**src/rtl/dpram_port_arbiter.sv**
```systemverilog
// ---------------------------------------------------------------------------
// dpram_port_arbiter
//   Shares one synchronous RAM port (1-cycle read latency, write-through)
//   between two requesters, m0 and m1.
//
//   Arbitration is round-robin (RR=1) or fixed priority with m0 highest
//   (RR=0). A requester may lock the grant across several transfers. Read
//   data is returned to whichever requester issued the read, one cycle
//   after the transfer.
//
// Ports
//   clk, reset_n                  clock, asynchronous active-low reset
//   mX_req/we/lock/addr/wdata     request and its fields (X = 0, 1), held
//                                 stable until acked
//   mX_ack                        request accepted this cycle (combinational)
//   mX_rdata, mX_rvalid           read return; rdata is a pass-through of
//                                 ram_read, rvalid is registered
//   ram_ce/we/addr/write          RAM port drive (combinational)
//   ram_read                      RAM read data, valid 1 cycle after a read
// ---------------------------------------------------------------------------
module dpram_port_arbiter #(
    parameter int ADDR_W = 12,
    parameter int DATA_W = 16,
    parameter int RR     = 1
) (
    input  logic              clk,
    input  logic              reset_n,

    input  logic              m0_req,
    input  logic              m0_we,
    input  logic              m0_lock,
    input  logic [ADDR_W-1:0] m0_addr,
    input  logic [DATA_W-1:0] m0_wdata,
    output logic              m0_ack,
    output logic [DATA_W-1:0] m0_rdata,
    output logic              m0_rvalid,

    input  logic              m1_req,
    input  logic              m1_we,
    input  logic              m1_lock,
    input  logic [ADDR_W-1:0] m1_addr,
    input  logic [DATA_W-1:0] m1_wdata,
    output logic              m1_ack,
    output logic [DATA_W-1:0] m1_rdata,
    output logic              m1_rvalid,

    output logic              ram_ce,
    output logic              ram_we,
    output logic [ADDR_W-1:0] ram_addr,
    output logic [DATA_W-1:0] ram_write,
    input  logic [DATA_W-1:0] ram_read
);

    typedef enum logic [1:0] {
        UNLOCKED = 2'd0,
        LOCK0    = 2'd1,
        LOCK1    = 2'd2
    } lock_state_t;

    lock_state_t state_r;
    logic        last_r;        // requester of the last transfer: 0 = m0, 1 = m1
    logic        rvalid0_r;
    logic        rvalid1_r;

    logic        gnt0_s;
    logic        gnt1_s;
    logic        xfer0_s;
    logic        xfer1_s;

    // Grant decision from current requests and registered lock/last state.
    always_comb begin
        gnt0_s = 1'b0;
        gnt1_s = 1'b0;
        if (!reset_n) begin
            // Nothing is granted while reset is held, regardless of requests.
            gnt0_s = 1'b0;
            gnt1_s = 1'b0;
        end else begin
            case (state_r)
                UNLOCKED: begin
                    if (m0_req && m1_req) begin
                        if (RR != 0) begin
                            // Favour the requester that did not win last time.
                            gnt0_s = last_r;
                            gnt1_s = ~last_r;
                        end else begin
                            gnt0_s = 1'b1;
                        end
                    end else begin
                        gnt0_s = m0_req;
                        gnt1_s = m1_req;
                    end
                end
                // While locked the other requester is shut out even if the
                // owner idles; the owner idling releases the lock below.
                LOCK0:   gnt0_s = m0_req;
                LOCK1:   gnt1_s = m1_req;
                default: begin
                    gnt0_s = 1'b0;
                    gnt1_s = 1'b0;
                end
            endcase
        end
    end

    assign xfer0_s = m0_req & gnt0_s;
    assign xfer1_s = m1_req & gnt1_s;

    // Mux the granted requester's fields onto the RAM port; zero when idle.
    always_comb begin
        ram_we    = 1'b0;
        ram_addr  = {ADDR_W{1'b0}};
        ram_write = {DATA_W{1'b0}};
        if (gnt0_s) begin
            ram_we    = m0_we;
            ram_addr  = m0_addr;
            ram_write = m0_wdata;
        end else if (gnt1_s) begin
            ram_we    = m1_we;
            ram_addr  = m1_addr;
            ram_write = m1_wdata;
        end else begin
            ram_we    = 1'b0;
            ram_addr  = {ADDR_W{1'b0}};
            ram_write = {DATA_W{1'b0}};
        end
    end

    assign m0_ack    = gnt0_s;
    assign m1_ack    = gnt1_s;
    assign ram_ce    = gnt0_s | gnt1_s;
    assign m0_rdata  = ram_read;
    assign m1_rdata  = ram_read;
    assign m0_rvalid = rvalid0_r;
    assign m1_rvalid = rvalid1_r;

    // Lock FSM, last-winner pointer and read-return tracking.
    always_ff @(posedge clk or negedge reset_n) begin
        if (!reset_n) begin
            state_r   <= UNLOCKED;
            last_r    <= 1'b1;      // m0 wins the first contention
            rvalid0_r <= 1'b0;
            rvalid1_r <= 1'b0;
        end else begin
            rvalid0_r <= xfer0_s & ~m0_we;
            rvalid1_r <= xfer1_s & ~m1_we;

            if (xfer0_s) begin
                last_r <= 1'b0;
            end else if (xfer1_s) begin
                last_r <= 1'b1;
            end else begin
                last_r <= last_r;
            end

            case (state_r)
                UNLOCKED: begin
                    if (xfer0_s && m0_lock) begin
                        state_r <= LOCK0;
                    end else if (xfer1_s && m1_lock) begin
                        state_r <= LOCK1;
                    end else begin
                        state_r <= UNLOCKED;
                    end
                end
                LOCK0: begin
                    if (!m0_req || (xfer0_s && !m0_lock)) begin
                        state_r <= UNLOCKED;
                    end else begin
                        state_r <= LOCK0;
                    end
                end
                LOCK1: begin
                    if (!m1_req || (xfer1_s && !m1_lock)) begin
                        state_r <= UNLOCKED;
                    end else begin
                        state_r <= LOCK1;
                    end
                end
                default: state_r <= UNLOCKED;
            endcase
        end
    end

endmodule

```
**config.mk**
```make
export PLATFORM = asap7
export DESIGN_NAME = dpram_port_arbiter
export DESIGN_NICKNAME = d
export VERILOG_FILES = /design/src/rtl/dpram_port_arbiter.sv
export SDC_FILE = /design/constraint.sdc
export NUM_CORES = 1
export LEC_CHECK = 0
export BUFFER_PORTS_ARGS = -buffer_cell BUFx2_ASAP7_75t_R
export CORE_MARGIN = 1
export CORE_UTILIZATION = 27
export CORNER = BC
export DETAILED_ROUTE_END_ITERATION = 12
export PLACE_DENSITY = 0.81
export SYNTH_ARGS = -nofsm -noshare
export SYNTH_HDL_FRONTEND = slang
export SYNTH_SLANG_ARGS = --single-unit
```
**constraint.sdc**
```tcl
# times in ps, capacitances in fF
create_clock -name clk -period 150 [get_ports clk]
set_clock_uncertainty 15 [all_clocks]
set_input_delay 7.5 -clock clk [delete_from_list [all_inputs] [get_ports clk]]
set_output_delay 7.5 -clock clk [all_outputs]
set_load 1 [all_outputs]
```
==> reports/qor.csv <==
metric,value,unit
track_usage,7.10,%
start_kind,flop,
yosysTopAreaCell,AO22x2,
via_per_inst,5.65,
wirelength,443,um
final_core_util,52.0,%
status,"complete, but fails checks",
overflow,0,
rsz0062_at_grt,yes,
route.detailed.drc,0,
num_vias,1350,
fp.dieArea,72.2,um^2
crit_arrival,168,ps
m4_length,77,um
syn_area,11.4,um^2
cts_tree,done,
area_growth,81.8,%
first_global_vias,1421,
clk_transition_reported_paths,9,ps
cp_top_family,flip-flops,
holdCritPathClass,in -> out,
die_h,8.50,um
final_cells,239,
portBuffers,97,
finalSetupViolCount,36,
ys_seq_area_share,16.6,%
slew_viol_final,0,
wl_m3,177,um
place_area,18.2,um^2
yosys.area.top_type_share,34.5,%
holdWs,0.0298,ps
slew_headroom,90.7,%
p_per_area,13900,mW/mm^2
io_pins,146,
crit_path_max_fanout,6,
fmax,5.26,GHz
place_inst,216,
yosys_warnings,1,
layout.nets,274,
peakVddDrop,3.40,mV
hold_viol_final,0,
synth_area_leaders,"AO22x2 35%, BUFx2 20%, DFFASRHQNx1 17%",
cp_slowest_stage_delay,47,ps
grt_pass1_wl,623,um
cts-buffers-inserted,3,
crit_type,reg -> out,
post-route-period-util,127,%
dr.pass1.iters,4,
die_x,8.50,um
start_util,28.6,%
avgSynthCellArea,0.119,um^2
coreArea,39.9,um^2
crit_buf_inv,2,
gp_congestion,0.563,
cp_cell_sequence,AND3x4 > NOR3x2 > BUFx3 > AO22x2 > BUFx3,
drive_gt1_share,88.1,%
worst_path_most_repeated_cell,BUFx3,
drt_iter0_markers,18,
endpoint_kind,output port,
cap_viol_max_count,0,
insertion_delay,26,ps
min_period,190,ps
cts_max_level,1,
ant_nets,0,
worstMarginPinSlew,29.9,ps
wl_per_cell,1.85,um
cts-root-buf,BUFx2,
violations,negative setup slack,
design_area,20.7,um^2
crit_cells,5,
grt_max_degree,18,
fin_ws,-40.1,ps
hpwlAfterDp,370,um
ys_types,21,
ys_seq_elements,5,
m2_length,123,um
clock-sinks,5,
required,128,ps
cts_buffer_depth,2,
rows,23,
p_leak,12.7,nW
crit_slowest_cell,DFFASRHQNx1,
rr_worst_depth,5,
num_antenna_cells,0,
synthCells,96,
min_path_cells,0,
==> report_power, final <==
part	leakage [nW]	switching, W	internal [W]	total (W)
Combinational	12.0	0.0000651	0.000125	0.000190
Clock	0.174	0.0000213	0.0000349	0.0000562
Sequential	0.530	0.00000284	0.0000385	0.0000414
==> final timing paths <==
| path | startpoint | slack, ps | to |
|---|---|---|---|
| max in group asynchronous | reset_n | 92 | last_r$_DFFE_PN1P_ |
| hold reg to reg | last_r$_DFFE_PN1P_ | 49 | last_r$_DFFE_PN1P_ |
| min in group asynchronous | reset_n | 9 | state_r[0]$_DFF_PN0_ |
| hold / removal | ram_read[5] | 0.03 | m1_rdata[5] |
| setup reg to reg | state_r[0]$_DFF_PN0_ | -11 | m1_rvalid$_DFF_PN0_ |
| setup / recovery | state_r[0]$_DFF_PN0_ | -40 | ram_write[6] |
==> layout make-up <==
cell class	count	area, um^2
fill	232	19.2
timing repair buffer	127	10.5
multi-input combinational	45	6.23
sequential	5	1.90
tap	46	1.34
inverter	7	0.306
clock buffer	4	0.292
tie	5	0.219
==> logic make-up (layout without fill, tap and decap cells) <==
family | count (synthesis) | count (layout) | share of synthesized area (%)
buffers and inverters | 45 | 138 | 30.1
AO/OA/AOI/OAI | 35 | 35 | 42.5
AND/OR/NAND/NOR | 10 | 10 | 10.5
flip-flops | 5 | 5 | 16.6
other | 1 | 5 | 0.384
==> cell usage in the layout (no fill, tap or decap), types with 2 or more instances in the layout <==
cell type	instances
AO22x2	29
AO21x1	2
BUFx6f	8
BUFx2	81
TIEHIx1	5
BUFx3	42
INVx1	7
DFFASRHQNx1	5
AND2x2	2
==> flip-flops by register name, indices dropped and copies added (netlist names) <==
| name | cells |
|---|---|
| state_r | 2 |
| last_r | 1 |
| m0_rvalid | 1 |
| m1_rvalid | 1 |
==> per-layer routing <==
metal	up-vias	track usage, %
M3	130	13.9
M2	619	11.3
M1	502	-
M4	93	5.54
M5	6	4.19
M6	0	0.282
M7	-	0
==> synthesized netlist by cell type, drive strengths merged <==
cell type   n
BUF        38
NAND2       1
DFFASRHQN   5
AO21        2
AOI21       1
OR2         1
TIEHI       1
OA211       1
AND4        2
AO22       30
INV         7
NOR3        1
OA21        1
AND3        2
AND2        3
==> through the flow <==
stage / power [W] / TNS (ps) / setup slack [ps]
2_1_floorplan: 0.000137 / -30.9 / -1.97
3_3_place_gp: 0.000199 / -238 / -8.74
3_5_place_dp: 0.000200 / -277 / -10.3
4_1_cts: 0.000284 / -1186 / -38.9
5_1_grt: 0.000297 / -1401 / -44.6
6_report: 0.000287 / -1235 / -40.1
==> what timing repair did <==
action | 4_1_cts | 5_1_grt
pin swaps | 1 | 1
hold endpoints to repair | 9 | 0
gates resized for setup | 37 | 4
cloned | 0 | 2
hold buffers | 12 | 0
setup endpoints to repair | 32 | 36
setup buffers | 6 | 0
Note: power is estimated with default switching activity, not from simulation.
